[src/rtl/binary_counter_mod_if.sv]
// Control/status bundle for binary_counter_mod: the master drives the count controls,
// and the slave (the counter) returns count and status.
interface binary_counter_mod_if #(
    parameter int WIDTH = 4
);
    logic             en;
    logic             up_dn;
    logic             load;
    logic [WIDTH-1:0] load_val;
    logic             ovf_clr;
    logic [WIDTH-1:0] count;
    logic             tc;
    logic             wrap;
    logic             ovf;

    modport master (
        output en, up_dn, load, load_val, ovf_clr,
        input  count, tc, wrap, ovf
    );

    modport slave (
        input  en, up_dn, load, load_val, ovf_clr,
        output count, tc, wrap, ovf
    );
endinterface

[src/rtl/binary_counter_mod.sv]
// Parametrised up/down modulo counter with clamped parallel load, terminal count, wrap pulse and sticky overflow.
// Defining BINARY_COUNTER_SAT_EN makes the counter saturate at its range limits instead of wrapping.
module binary_counter_mod #(
    parameter int WIDTH   = 4,
    parameter int MODULUS = 16
) (
    input  logic                  clk,
    input  logic                  rst_n,
    binary_counter_mod_if.slave   bus
);
    localparam logic [WIDTH-1:0] MAX_C  = WIDTH'(MODULUS - 1);
    localparam logic [WIDTH-1:0] ZERO_C = {WIDTH{1'b0}};
    localparam logic [WIDTH-1:0] ONE_C  = {{(WIDTH-1){1'b0}}, 1'b1};

    logic [WIDTH-1:0] count_r;
    logic             wrap_r;
    logic             ovf_r;
    logic [WIDTH-1:0] count_nxt_s;
    logic             ovf_nxt_s;
    logic             at_max_s;
    logic             at_min_s;
    logic             tc_s;
    logic             wrap_evt_s;

    // Terminal count and wrap-event detection from registered state and live inputs
    always_comb begin
        at_max_s   = (count_r == MAX_C);
        at_min_s   = (count_r == ZERO_C);
        tc_s       = bus.en & ((bus.up_dn & at_max_s) | (~bus.up_dn & at_min_s));
        wrap_evt_s = tc_s & ~bus.load;
    end

    // Next-count selection: load (clamped) beats counting, counting beats hold
    always_comb begin
        count_nxt_s = count_r;
        if (bus.load) begin
            if (bus.load_val > MAX_C) begin
                count_nxt_s = MAX_C;
            end else begin
                count_nxt_s = bus.load_val;
            end
        end else if (bus.en) begin
            if (bus.up_dn) begin
`ifdef BINARY_COUNTER_SAT_EN
                count_nxt_s = at_max_s ? MAX_C : (count_r + ONE_C);
`else
                count_nxt_s = at_max_s ? ZERO_C : (count_r + ONE_C);
`endif
            end else begin
`ifdef BINARY_COUNTER_SAT_EN
                count_nxt_s = at_min_s ? ZERO_C : (count_r - ONE_C);
`else
                count_nxt_s = at_min_s ? MAX_C : (count_r - ONE_C);
`endif
            end
        end else begin
            count_nxt_s = count_r;
        end
    end

    // Sticky overflow: a wrap event in the same cycle as a clear keeps the flag set
    always_comb begin
        ovf_nxt_s = ovf_r;
        if (wrap_evt_s) begin
            ovf_nxt_s = 1'b1;
        end else if (bus.ovf_clr) begin
            ovf_nxt_s = 1'b0;
        end else begin
            ovf_nxt_s = ovf_r;
        end
    end

    // State registers with synchronous active-low reset
    always_ff @(posedge clk) begin
        if (!rst_n) begin
            count_r <= ZERO_C;
            wrap_r  <= 1'b0;
            ovf_r   <= 1'b0;
        end else begin
            count_r <= count_nxt_s;
            wrap_r  <= wrap_evt_s;
            ovf_r   <= ovf_nxt_s;
        end
    end

    assign bus.count = count_r;
    assign bus.tc    = tc_s;
    assign bus.wrap  = wrap_r;
    assign bus.ovf   = ovf_r;
endmodule

[src/flat_wrapper.sv]
// flat-port wrapper written by rule: the top's interface ports become plain ports
module binary_counter_mod_flat 
#(
    parameter int WIDTH   = 4,
    parameter int MODULUS = 16
)
  (clk, rst_n, bus_en, bus_up_dn, bus_load, bus_load_val, bus_ovf_clr, bus_count, bus_tc, bus_wrap, bus_ovf);
  binary_counter_mod_if #(.WIDTH(WIDTH)) bus_i ();
  input  logic clk;
  input  logic rst_n;
  input wire logic [$bits(bus_i.en)-1:0] bus_en;
  input wire logic [$bits(bus_i.up_dn)-1:0] bus_up_dn;
  input wire logic [$bits(bus_i.load)-1:0] bus_load;
  input wire logic [$bits(bus_i.load_val)-1:0] bus_load_val;
  input wire logic [$bits(bus_i.ovf_clr)-1:0] bus_ovf_clr;
  output wire logic [$bits(bus_i.count)-1:0] bus_count;
  output wire logic [$bits(bus_i.tc)-1:0] bus_tc;
  output wire logic [$bits(bus_i.wrap)-1:0] bus_wrap;
  output wire logic [$bits(bus_i.ovf)-1:0] bus_ovf;
  assign bus_i.en = bus_en;
  assign bus_i.up_dn = bus_up_dn;
  assign bus_i.load = bus_load;
  assign bus_i.load_val = bus_load_val;
  assign bus_i.ovf_clr = bus_ovf_clr;
  assign bus_count = bus_i.count;
  assign bus_tc = bus_i.tc;
  assign bus_wrap = bus_i.wrap;
  assign bus_ovf = bus_i.ovf;
  binary_counter_mod #(.WIDTH(WIDTH), .MODULUS(MODULUS)) u_core (.clk(clk), .rst_n(rst_n), .bus(bus_i));
endmodule
[config.mk]
export PLATFORM = ihp-sg13g2
export DESIGN_NAME = binary_counter_mod_flat
export DESIGN_NICKNAME = d
export VERILOG_FILES = /design/src/rtl/binary_counter_mod_if.sv /design/src/rtl/binary_counter_mod.sv /design/src/flat_wrapper.sv
export SDC_FILE = /design/constraint.sdc
export NUM_CORES = 1
export LEC_CHECK = 0
export CORE_AREA = 18 18 81 84
export DETAILED_ROUTE_END_ITERATION = 6
export DIE_AREA = 0 0 99 102
export DONT_BUFFER_PORTS = 1
export GPL_ROUTABILITY_DRIVEN = 0
export REMOVE_ABC_BUFFERS = 1
export SETUP_SLACK_MARGIN = 0.2
export SLEW_MARGIN = 20
export SYNTH_ARGS = -nofsm -noshare
export SYNTH_HDL_FRONTEND = slang
export SYNTH_SLANG_ARGS = --single-unit
[constraint.sdc]
create_clock -name clk -period 1 [get_ports clk]
set_input_delay 0.05 -clock clk [delete_from_list [all_inputs] [get_ports clk]]
set_output_delay 0.05 -clock clk [all_outputs]
set_load 0.02 [all_outputs]
==> metrics.md, run 1 <==
| Metric | Value |
|---|---|
| Status | `completed` |
| Max-cap violations | `0` |
| Total core area | `4010 um2` |
| Final hold slack | `0.0406 ns` |
| Complex-gate fraction of the synthesized area | `11.7%` |
| Initial core utilization | `15.8%` |
| Top-Level Pins | `17` |
| Largest net degree at the start of global routing | `8` |
| Count leader, synth | `dfrbpq_1` |
| Clk slew on worst S/H paths | `0.04 ns` |
| Final setup vio count | `0` |
| Post-synthesis mux area share | `3.15%` |
| Post-synth top cells | `dfrbpq_1, o21ai_1` |
| Final Skew | `0.00441 ns` |
| Worst Setup EP | `bus_tc` |
| Multi-input gate area | `330 um2` |
| Pwr Total | `0.546 mW` |
| Initial antenna violation count | `0` |
| RR Endpoint | `u_core.bus.count[0]` |
| CTS tree | `done` |
| Routed Metal4 length | `22 um` |
| Cells after synthesis | `38` |
| Ratio of cells with drive above 1 in the final layout | `23.2%` |
| Top post-synthesis cells by area | `dfrbpq_1, o21ai_1, xnor2_1` |
| Mapped Area | `633 um2` |
| Clock Latency Late Sink | `0.15 ns` |
| Hold depth | `2` |
| Share of the synthesized area in the top cell type | `46.4%` |
| Highest cell delay on the worst timing path | `0.20 ns` |
| Detail Route Antenna Nets | `0` |
| Leakage | `202 nW` |
| Syn. warnings | `1` |
| CP Capture Type | `primary output` |
| Metal2 WL | `805 um` |
| CTS root buffer | `buf_2` |
| Total Wirelength | `1540 um` |
| Vias after detailed routing | `307` |
| Post-synthesis sequential area ratio | `46.4%` |
| Reg2reg setup slack | `0.19 ns` |
| Switching power | `0.106 mW` |
| Total gr overflow | `0` |
| H-tree levels | `1` |
| Max VDD drop | `1400 uV` |
| Xor-xnor portion of the synthesized cell area | `9.17%` |
| Final hold violation count | `0` |
| WL/cell | `27.5 um` |
| Switching share of power | `19.4%` |
| Crit path from | `u_core.bus.count[2]` |
| Tapcells | `0` |
| Final slew viol count | `0` |
| Worst-margin pin slew | `0.152 ns` |
| Cells on worst reg2reg path | `5` |
| Leading area contributor after synthesis | `dfrbpq_1` |
| Metal3 WL post-DR | `713 um` |
| FMAX | `1220 MHz` |
| FILL cells | `294` |
| Row cnt | `17` |
| DIE AREA | `10100 um2` |
| Primary FF master, synth | `dfrbpq_1` |
| DP Wirelength | `1190 um` |
| Post-Route Setup TNS | `0 ns` |
| DRC viols | `0` |
| First-pass GRT wire length | `2410 um` |
| Pwr Density | `684 nW/um2` |
| Number of register bits inferred by synthesis | `6` |
| Int Power | `0.440 mW` |
| 1st-pass router iterations | `4` |
| Final worst path period share | `82.1%` |
| Sequential Power Share | `65.2%` |
| Vias per cell | `5.48` |
| Main combinational cell family by area after synthesis | `simple AND/OR/NAND/NOR gates` |
| Max-fanout violation count | `0` |
| Final worst setup slack | `0.179 ns` |
| Pre-CTS setup slack | `0.177 ns` |
| Nets | `68` |
| WP data arrival | `0.77 ns` |
| Min Tclk post-route | `0.821 ns` |
| CTS Buffer Depth | `2` |
| Clock power share | `20.9%` |
| CP max FO | `3` |
| Total CTS buffers | `3` |
| Synth unique cells | `19` |
| RSZ-0062 raised after global routing | `yes` |
| Post-layout util | `19.9%` |
| Seq. cell area | `299 um2` |
| Slowest cell on crit path | `dfrbpq_2` |
| Slew margin rel. | `93.9%` |
| Die outline height | `102 um` |
| Vias in the first global route | `339` |
| Area delta synth->final | `26.1%` |
| R2r startpoint | `u_core.bus.count[0]` |
| Die X | `99 um` |
| N_diodes | `0` |
| Simple-Gate Fraction of Synth Area | `26.6%` |
| IO Port Bufs | `0` |
| Total track usage | `2.38%` |
| Clk sinks | `6` |
| Hold Path Class | `input pin to register` |
| First DRT Iteration DRCs | `11` |
| Comb pwr share | `13.9%` |
| Syn Area/Cell | `16.7 um2` |
| Crit start category | `register` |
| CP required | `0.95 ns` |
| WS Path Type | `register to primary output` |
| Crit path cell chain | `nor4_2, mux2_2, and2_2` |
-- cells in the final DEF (no fill, tap or decap), drive strengths merged, types with 2 or more instances in the layout --
master,count
and3,2
nor2b,2
xor2,2
nand4,2
tiehi,6
nand2,2
dfrbpq,6
inv,2
a21oi,2
nand3,2
buf,12
o21ai,5
xnor2,2
and2,2
-- power groups by stage --
stage          Clock, mW  Sequential [mW]  Combinational, mW
2_1_floorplan          0            0.364             0.0385
3_3_place_gp           0            0.360             0.0547
3_5_place_dp           0            0.360             0.0566
4_1_cts            0.118            0.356             0.0730
5_1_grt            0.128            0.358             0.0855
6_report           0.114            0.356             0.0757
-- worst min-delay path by stage --
stage                          startpoint                  end
after floorplan                     rst_n  u_core.bus.count[0]
after global placement              rst_n  u_core.bus.count[0]
after detailed placement            rst_n  u_core.bus.count[0]
after CTS                 bus_load_val[3]  u_core.bus.count[3]
after global routing                rst_n  u_core.bus.count[1]
final                               rst_n  u_core.bus.count[1]
-- cell type report --
cell class	instances	share of cell area [%]
multi-input cells	29	41.4
flip-flops and latches	6	37.5
repair buffers	10	10.9
tie cells	6	5.45
clock buffers	3	3.41
inverters	2	1.36
-- flip-flops by register name, indices dropped and copies added (netlist names) --
| name | cells |
|---|---|
| u_core.bus.wrap | 1 |
| u_core.bus.ovf | 1 |
| u_core.bus.count | 4 |
-- stage by stage --
| step | cell area (um2) | std cells |
|---|---|---|
| final | 798 | 56 |
| after global routing | 798 | 56 |
| after CTS | 782 | 55 |
| after detailed placement | 691 | 46 |
| after global placement | 691 | 46 |
| after floorplan | 670 | 43 |
-- cell families after synthesis --
group                     after synthesis
xor gates and xnor gates                4
buffers and inverters                   2
muxes                                   1
AOI/OAI and AO/OA                       8
and+or+nand+nor                        16
other                                   1
DFF                                     6
-- timing repair --
item / CTS / global route
gates resized for setup: 5 / 2
endpoints found under the setup margin: 5 / 6
pin swaps: 3 / 3
hold buffers: 1 / 0
hold endpoints to repair: 5 / 0
setup buffers: 5 / 1
-- worst max-delay path, delay by kind of cell (launching register included) --
| family | cells | cell delay (ns) |
|---|---|---|
| AND/OR/NAND/NOR | 2 | 0.28 |
| flip-flops | 1 | 0.20 |
| multiplexers | 1 | 0.15 |
-- per-layer routing --
metal	GRT usage [%]	part of all wire, %
Metal3	3.72	46
Metal2	6.02	52
Metal4	0	1.4
Metal5	0	0
No activity file was read; power rests on OpenSTA's default activity.
==> run 2, diff against run 1 <==
==> constraint.sdc (replaced) <==
create_clock -name clk -period 0.8 [get_ports clk]
set_input_delay 0.04 -clock clk [delete_from_list [all_inputs] [get_ports clk]]
set_output_delay 0.04 -clock clk [all_outputs]
set_load 0.02 [all_outputs]
==> run 2 against run 1 <==
  * The flow now finishes with violations (negative setup slack)
  * Global-route usage is 0.21 points lower
  * Hold slack worse by 0.011 ns
  * Core utilization is 0.95 points higher
  * Via count is 0.98% higher
  * Routed wire length is 4.3% lower
  * Total power is 27% higher
  * Combinational power is 47% higher
  * Sequential share of layout area is 1.7 points lower
  * Design area is 4.8% higher
  * Sequential cell count stayed put
  * First-iteration DRC count is 27% higher
  * Critical endpoint unchanged
  * Largest power group unchanged
==> metrics.md, run 2 (synthesis gave the netlist of run 1 again) <==
| Metric | Value |
|---|---|
| Row cnt | `17 (unchanged)` |
| Total CTS buffers | `3 (unchanged)` |
| DRC viols | `0 (unchanged)` |
| Max reg flops | `4 (unchanged)` |
| RR Endpoint | `u_core.bus.count[2]` |
| Metal3 WL post-DR | `657 um (-7.9%)` |
| CP max FO | `3 (unchanged)` |
| Final setup vio count | `2 (+2)` |
| Vias after detailed routing | `310 (+0.98%)` |
| Comb pwr share | `16.0% (+2.1 points)` |
| Cell family with most CP delay | `simple AND/OR/NAND/NOR gates` |
| 1st-pass router iterations | `4 (unchanged)` |
| WL/cell | `25.9 um (-6.0%)` |
| Metal2 WL | `814 um (+1.1%)` |
| Pre-CTS setup slack | `0.00153 ns (-0.175 ns)` |
| Total track usage | `2.17% (-0.21 points)` |
| Reg2reg setup slack | `0 ns (-0.19 ns)` |
| Final worst path period share | `102%` |
| Crit path cell chain | `nor4_2, mux2_2, and2_2` |
| Initial core utilization | `15.8% (unchanged)` |
| CTS tree | `done` |
| Multi-input gate area | `328 um2 (-0.55%)` |
| Initial antenna violation count | `0 (unchanged)` |
| CTS Buffer Depth | `2 (unchanged)` |
| Ratio of cells with drive above 1 in the final layout | `26.3% (+3.1 points)` |
| Leakage | `199 nW (-1.5%)` |
| Status | `finished with violations` |
| Stages on worst setup path | `3 (unchanged)` |
| Cells on worst reg2reg path | `5 (unchanged)` |
| Area delta synth->final | `32.1%` |
| Detail Route Antenna Nets | `0 (unchanged)` |
| Hold Path Class | `input pin to register` |
| Total core area | `4010 um2 (unchanged)` |
| First-pass GRT wire length | `2190 um (-9.3%)` |
| Worst Setup EP | `bus_tc` |
| Final worst setup slack | `-0.0149 ns (-0.193 ns)` |
| Switching share of power | `18.9% (-0.45 points)` |
| Vias in the first global route | `304 (-10%)` |
| Design area | `836 um2 (+4.8%)` |
| Die X | `99 um (unchanged)` |
| R2r startpoint | `u_core.bus.count[0]` |
| Slew margin rel. | `94.7% (+0.74 points)` |
| CP Capture Type | `primary output` |
| Min Tclk post-route | `0.815 ns` |
| FILL cells | `300 (+2.0%)` |
| RSZ-0062 raised after global routing | `yes` |
| Die outline height | `102 um (unchanged)` |
| WP data arrival | `0.77 ns (about the same)` |
| Slowest cell on crit path | `dfrbpq_2` |
| Buf/Inv on CP | `0 (unchanged)` |
| Crit start category | `register` |
| Pwr Density | `830 nW/um2 (+21%)` |
| Max VDD drop | `2360 uV (+68%)` |
| Max-cap violations | `0 (unchanged)` |
| First DRT Iteration DRCs | `14 (+3)` |
| IO Port Bufs | `0 (unchanged)` |
| DP Wirelength | `1200 um (+1.2%)` |
| Nets | `69 (+1.5%)` |
| FMAX | `1230 MHz` |
| Routed Metal4 length | `4 um (-82%)` |
| Int Power | `0.563 mW (+28%)` |
| Clock power share | `20.2% (-0.7 points)` |
| Failing checks | `negative setup slack` |
| WS Path Type | `register to primary output` |
| Commonest non-fill, non-tap cells in the layout | `buf_2, tiehi, o21ai_1, buf_1` |
| Final hold violation count | `0 (unchanged)` |
| DP Area | `713 um2 (+3.1%)` |
| Vias per cell | `5.44 (-0.79%)` |
| Switching power | `0.131 mW (+24%)` |
| Final Skew | `0.00101 ns (-0.00341 ns)` |
| Total Wirelength | `1480 um (-4.3%)` |
| Worst-margin pin slew | `0.133 ns (-0.0186 ns)` |
| DIE AREA | `10100 um2 (unchanged)` |
| Clk slew on worst S/H paths | `0.04 ns (about the same)` |
| Seq. cell area | `299 um2 (unchanged)` |
| Highest cell delay on the worst timing path | `0.19 ns (about the same)` |
| Clock Latency Late Sink | `0.14 ns (about the same)` |
| Top-Level Pins | `17 (unchanged)` |
| Max-fanout violation count | `0 (unchanged)` |
| H-tree levels | `1 (unchanged)` |
| Largest net degree at the start of global routing | `8 (unchanged)` |
| Total gr overflow | `0 (unchanged)` |
| Final slew viol count | `0 (unchanged)` |
| CTS root buffer | `buf_2` |
| Sequential Power Share | `63.8% (-1.4 points)` |
| Tapcells | `0 (unchanged)` |
| CP required | `0.76 ns (-0.19 ns)` |
| N_diodes | `0 (unchanged)` |
| Crit path from | `u_core.bus.count[2]` |
| Clk sinks | `6 (unchanged)` |
[run 2: cell types whose count changed in the layout (fill, tap and decap cells not counted), sizes merged]
cell  delta
buf      +1
[run 2: worst min path at each step]
stage,start,end,cells after the start
finish,bus_load_val[3],u_core.bus.count[3],2
global route,bus_load,u_core.bus.wrap,2
CTS,bus_load_val[3],u_core.bus.count[3],2
detailed placement,rst_n,u_core.bus.count[0],1
global placement,rst_n,u_core.bus.count[0],1
floorplan,rst_n,u_core.bus.count[0],1
[run 2: final cells by class]
type                            instances  area share (%)
Tie cell                                6            5.21
Clock buffer                            3            3.25
Multi-Input combinational cell         29            39.3
Inverter                                2            1.30
Sequential cell                         6            35.8
Timing Repair Buffer                   11            15.2
[run 2: power groups by stage]
stage	Clock [mW]	Sequential (mW)	Combinational, mW
after floorplan	0	0.455	0.0481
after global placement	0	0.444	0.0794
after detailed placement	0	0.445	0.0807
after CTS	0.150	0.444	0.0920
after global routing	0.162	0.443	0.123
final	0.140	0.443	0.111
[run 2: per-layer routing]
metal / up-vias / part of all wire (%) / global-route usage [%]
Metal5: - / 0 / 0
Metal4: 0 / 0.27 / 0
Metal3: 2 / 45 / 3.20
Metal2: 136 / 55 / 5.74
Metal1: 172 / - / -
[run 2: stage by stage]
step	setup TNS (ns)	total power, mW	cells	hold WS, ns	util (%)
finish	-0.0151	0.694	57	0.0292	20.9
global route	-0.262	0.727	57	0.0397	20.9
CTS	-0.0452	0.686	55	0.0204	19.5
detailed placement	0	0.526	49	0.131	17.8
global placement	0	0.523	49	0.133	17.8
floorplan	-0.0974	0.503	43	0.127	-
[run 2: repair_timing]
action / 4_1_cts / 5_1_grt
gates resized for setup: 6 / 6
gates cloned: 0 / 0
pin swaps: 6 / 8
endpoints found under the hold margin: 5 / 0
setup buffers: 2 / 2
hold buffers: 1 / 0
setup endpoints to repair: 8 / 8
==> run 3, diff against run 2 <==
--- a/config.mk
+++ b/config.mk
@@ -5,9 +5,9 @@
 export SDC_FILE = /design/constraint.sdc
 export NUM_CORES = 1
 export LEC_CHECK = 0
-export CORE_AREA = 18 18 81 84
+export CORE_AREA = 20 20 83 86
 export DETAILED_ROUTE_END_ITERATION = 6
-export DIE_AREA = 0 0 99 102
+export DIE_AREA = 0 0 103 106
 export DONT_BUFFER_PORTS = 1
 export GPL_ROUTABILITY_DRIVEN = 0
 export REMOVE_ABC_BUFFERS = 1
==> run 3 against run 2 <==
  * The run still ends with negative setup slack unresolved
  * Combinational power grew 14%
  * First-iteration DRC count rose by 71%
  * Sequential power is essentially flat
  * Setup slack barely moved
==> metrics.md, run 3 (synthesis gave the netlist of run 1 again) <==
| Metric | Value |
|---|---|
| FMAX | `1230 MHz (about the same)` |
| Max VDD drop | `2710 uV (+15%)` |
| Reg2reg setup slack | `-0.01 ns (about the same)` |
| Max-fanout violation count | `0 (unchanged)` |
| DRC viols | `0 (unchanged)` |
| Hold Path Class | `input pin to register` |
| Total gr overflow | `0 (unchanged)` |
| WS Path Type | `register to primary output` |
| Detail Route Antenna Nets | `0 (unchanged)` |
| Clk sinks | `6 (unchanged)` |
| Design area | `887 um2 (+6.1%)` |
| Slew margin rel. | `95.2% (+0.48 points)` |
| Vias in the first global route | `319 (+4.9%)` |
| Initial antenna violation count | `0 (unchanged)` |
| Final worst path period share | `102% (about the same)` |
| Post-layout util | `23.5% (+2.6 points)` |
| Final setup vio count | `2 (unchanged)` |
| Largest net degree at the start of global routing | `8 (unchanged)` |
| Worst-margin pin slew | `0.121 ns (-0.0120 ns)` |
| Top-Level Pins | `17 (unchanged)` |
| Nets | `71 (+2.9%)` |
| Min Tclk post-route | `0.815 ns (+0.000281 ns)` |
| N_diodes | `0 (unchanged)` |
| Clk slew on worst S/H paths | `0.04 ns (about the same)` |
| Final worst setup slack | `-0.0152 ns (-0.000281 ns)` |
| Total track usage | `2.10% (-0.069 points)` |
| Max reg flops | `4 (unchanged)` |
| CTS root buffer | `buf_2` |
| Hold_sp | `bus_load` |
| Vias after detailed routing | `311 (+0.32%)` |
| RR Endpoint | `u_core.bus.count[3]` |
| Total CTS buffers | `3 (unchanged)` |
| Tapcells | `0 (unchanged)` |
| H-tree levels | `1 (unchanged)` |
| CTS tree | `done` |
| Placed cell count | `49 (unchanged)` |
| Post-Layout Cell Count | `59 (+3.5%)` |
| Failing checks | `negative setup slack` |
| DP Wirelength | `1250 um (+3.8%)` |
| Vias per cell | `5.27 (-3.1%)` |
| Clock Latency Late Sink | `0.14 ns (about the same)` |
| CP Capture Type | `primary output` |
| Crit start category | `register` |
| CTS Buffer Depth | `2 (unchanged)` |
| Total core area | `3770 um2 (-5.9%)` |
| Most common cell after layout, fill and taps aside | `buf_1` |
| Initial core utilization | `16.8% (+0.99 points)` |
| Die outline height | `106 um (+3.9%)` |
| RSZ-0062 raised after global routing | `yes` |
| IO Port Bufs | `0 (unchanged)` |
| CP max FO | `5 (+2)` |
| Final Skew | `0.000271 ns (-0.000734 ns)` |
| Hold endpoint | `u_core.bus.wrap` |
| Commonest non-fill, non-tap cells in the layout | `buf_1, tiehi, o21ai_1, buf_2` |
| 1st-pass router iterations | `3 (-1)` |
| Hold depth | `2 (unchanged)` |
| DP Area | `713 um2 (unchanged)` |
| WP data arrival | `0.78 ns (about the same)` |
| CP required | `0.76 ns (about the same)` |
| Final hold violation count | `0 (unchanged)` |
| Row cnt | `16 (-1)` |
| First-pass GRT wire length | `2210 um (+1.0%)` |
| Die X | `103 um (+4.0%)` |
| Status | `finished with violations` |
| First DRT Iteration DRCs | `24 (+10)` |
| WL/cell | `26.5 um (+2.6%)` |
| Ratio of cells with drive above 1 in the final layout | `23.7% (-2.6 points)` |
| DIE AREA | `10900 um2 (+8.1%)` |
| R2r startpoint | `u_core.bus.count[2]` |
| Area delta synth->final | `40.1%` |
| Total Wirelength | `1570 um (+6.2%)` |
| Pwr Total | `0.710 mW (+2.4%)` |
| Cells on worst reg2reg path | `5 (unchanged)` |
| Final slew viol count | `0 (unchanged)` |
| Pwr Density | `801 nW/um2 (-3.5%)` |
| Max-cap violations | `0 (unchanged)` |
| Leakage | `183 nW (-8.2%)` |
==> run 3: changes by cell type in the layout (fill, tap and decap cells not counted) <==
cell and delta:
a21oi_2 -1, buf_2 -2, a21oi_1 +1, buf_16 +1, buf_1 +2, buf_4 +1
==> run 3: metal layers <==
layer / part of all wire, % / GRT usage [%] / wire length (um) / vias to the layer above
Metal1: - / - / - / 176
Metal4: 0.45 / 0 / 7 / 0
Metal3: 43 / 3.26 / 672 / 4
Metal2: 57 / 5.47 / 886 / 131
Metal5: 0 / 0 / 0 / -
==> run 3: layout make-up <==
| class | count | area (um2) |
|---|---|---|
| clock buffer | 3 | 27.2 |
| sequential | 6 | 299 |
| multi-input combinational | 29 | 323 |
| fill | 275 | 2890 |
| tie | 6 | 43.5 |
| timing repair buffer | 13 | 183 |
| inverter | 2 | 10.9 |
==> run 3: worst max path at each step <==
| stage | from | end | slack, ns | depth (start not counted) |
|---|---|---|---|---|
| 4_1_cts | u_core.bus.count[2] | bus_tc | -0.02 | 3 |
| 2_1_floorplan | u_core.bus.count[0] | u_core.bus.count[3] | -0.05 | 4 |
| 5_1_grt | u_core.bus.count[2] | u_core.bus.count[3] | -0.08 | 5 |
| 6_report | u_core.bus.count[0] | bus_tc | -0.02 | 3 |
| 3_3_place_gp | u_core.bus.count[0] | u_core.bus.count[3] | 0.02 | 4 |
| 3_5_place_dp | u_core.bus.count[0] | u_core.bus.count[1] | -0.0004 | 5 |
==> run 3: power breakdown <==
part | total [mW] | internal [mW] | switching [mW]
sequential | 0.444 | 0.431 | 0.0137
combinational | 0.126 | 0.0728 | 0.0533
clock | 0.140 | 0.0736 | 0.0662
total | 0.710 | 0.577 | 0.133
==> run 3: critical path, cell delays in order, from the launching register on <==
cell	delay (ns)
dfrbpq_2	0.21
and4_1	0.17
mux2_2	0.12
and2_2	0.13
==> run 3: repair_timing <==
| action | 4_1_cts | 5_1_grt |
|---|---|---|
| cloned | 0 | 0 |
| hold buffers | 1 | 0 |
| gates resized for setup | 7 | 6 |
| pin swaps | 6 | 4 |
| setup endpoints to repair | 8 | 8 |
| setup buffers | 3 | 3 |
| endpoints found under the hold margin | 5 | 0 |
==> run 3: metrics by stage <==
stage               hold WS (ns)  setup slack (ns)   TNS (ns)
floorplan                  0.127           -0.0516    -0.0974
global placement           0.133            0.0231          0
detailed placement         0.133         -0.000401  -0.000401
CTS                       0.0296           -0.0239    -0.0373
global route              0.0257           -0.0811     -0.316
finish                    0.0354           -0.0152    -0.0229
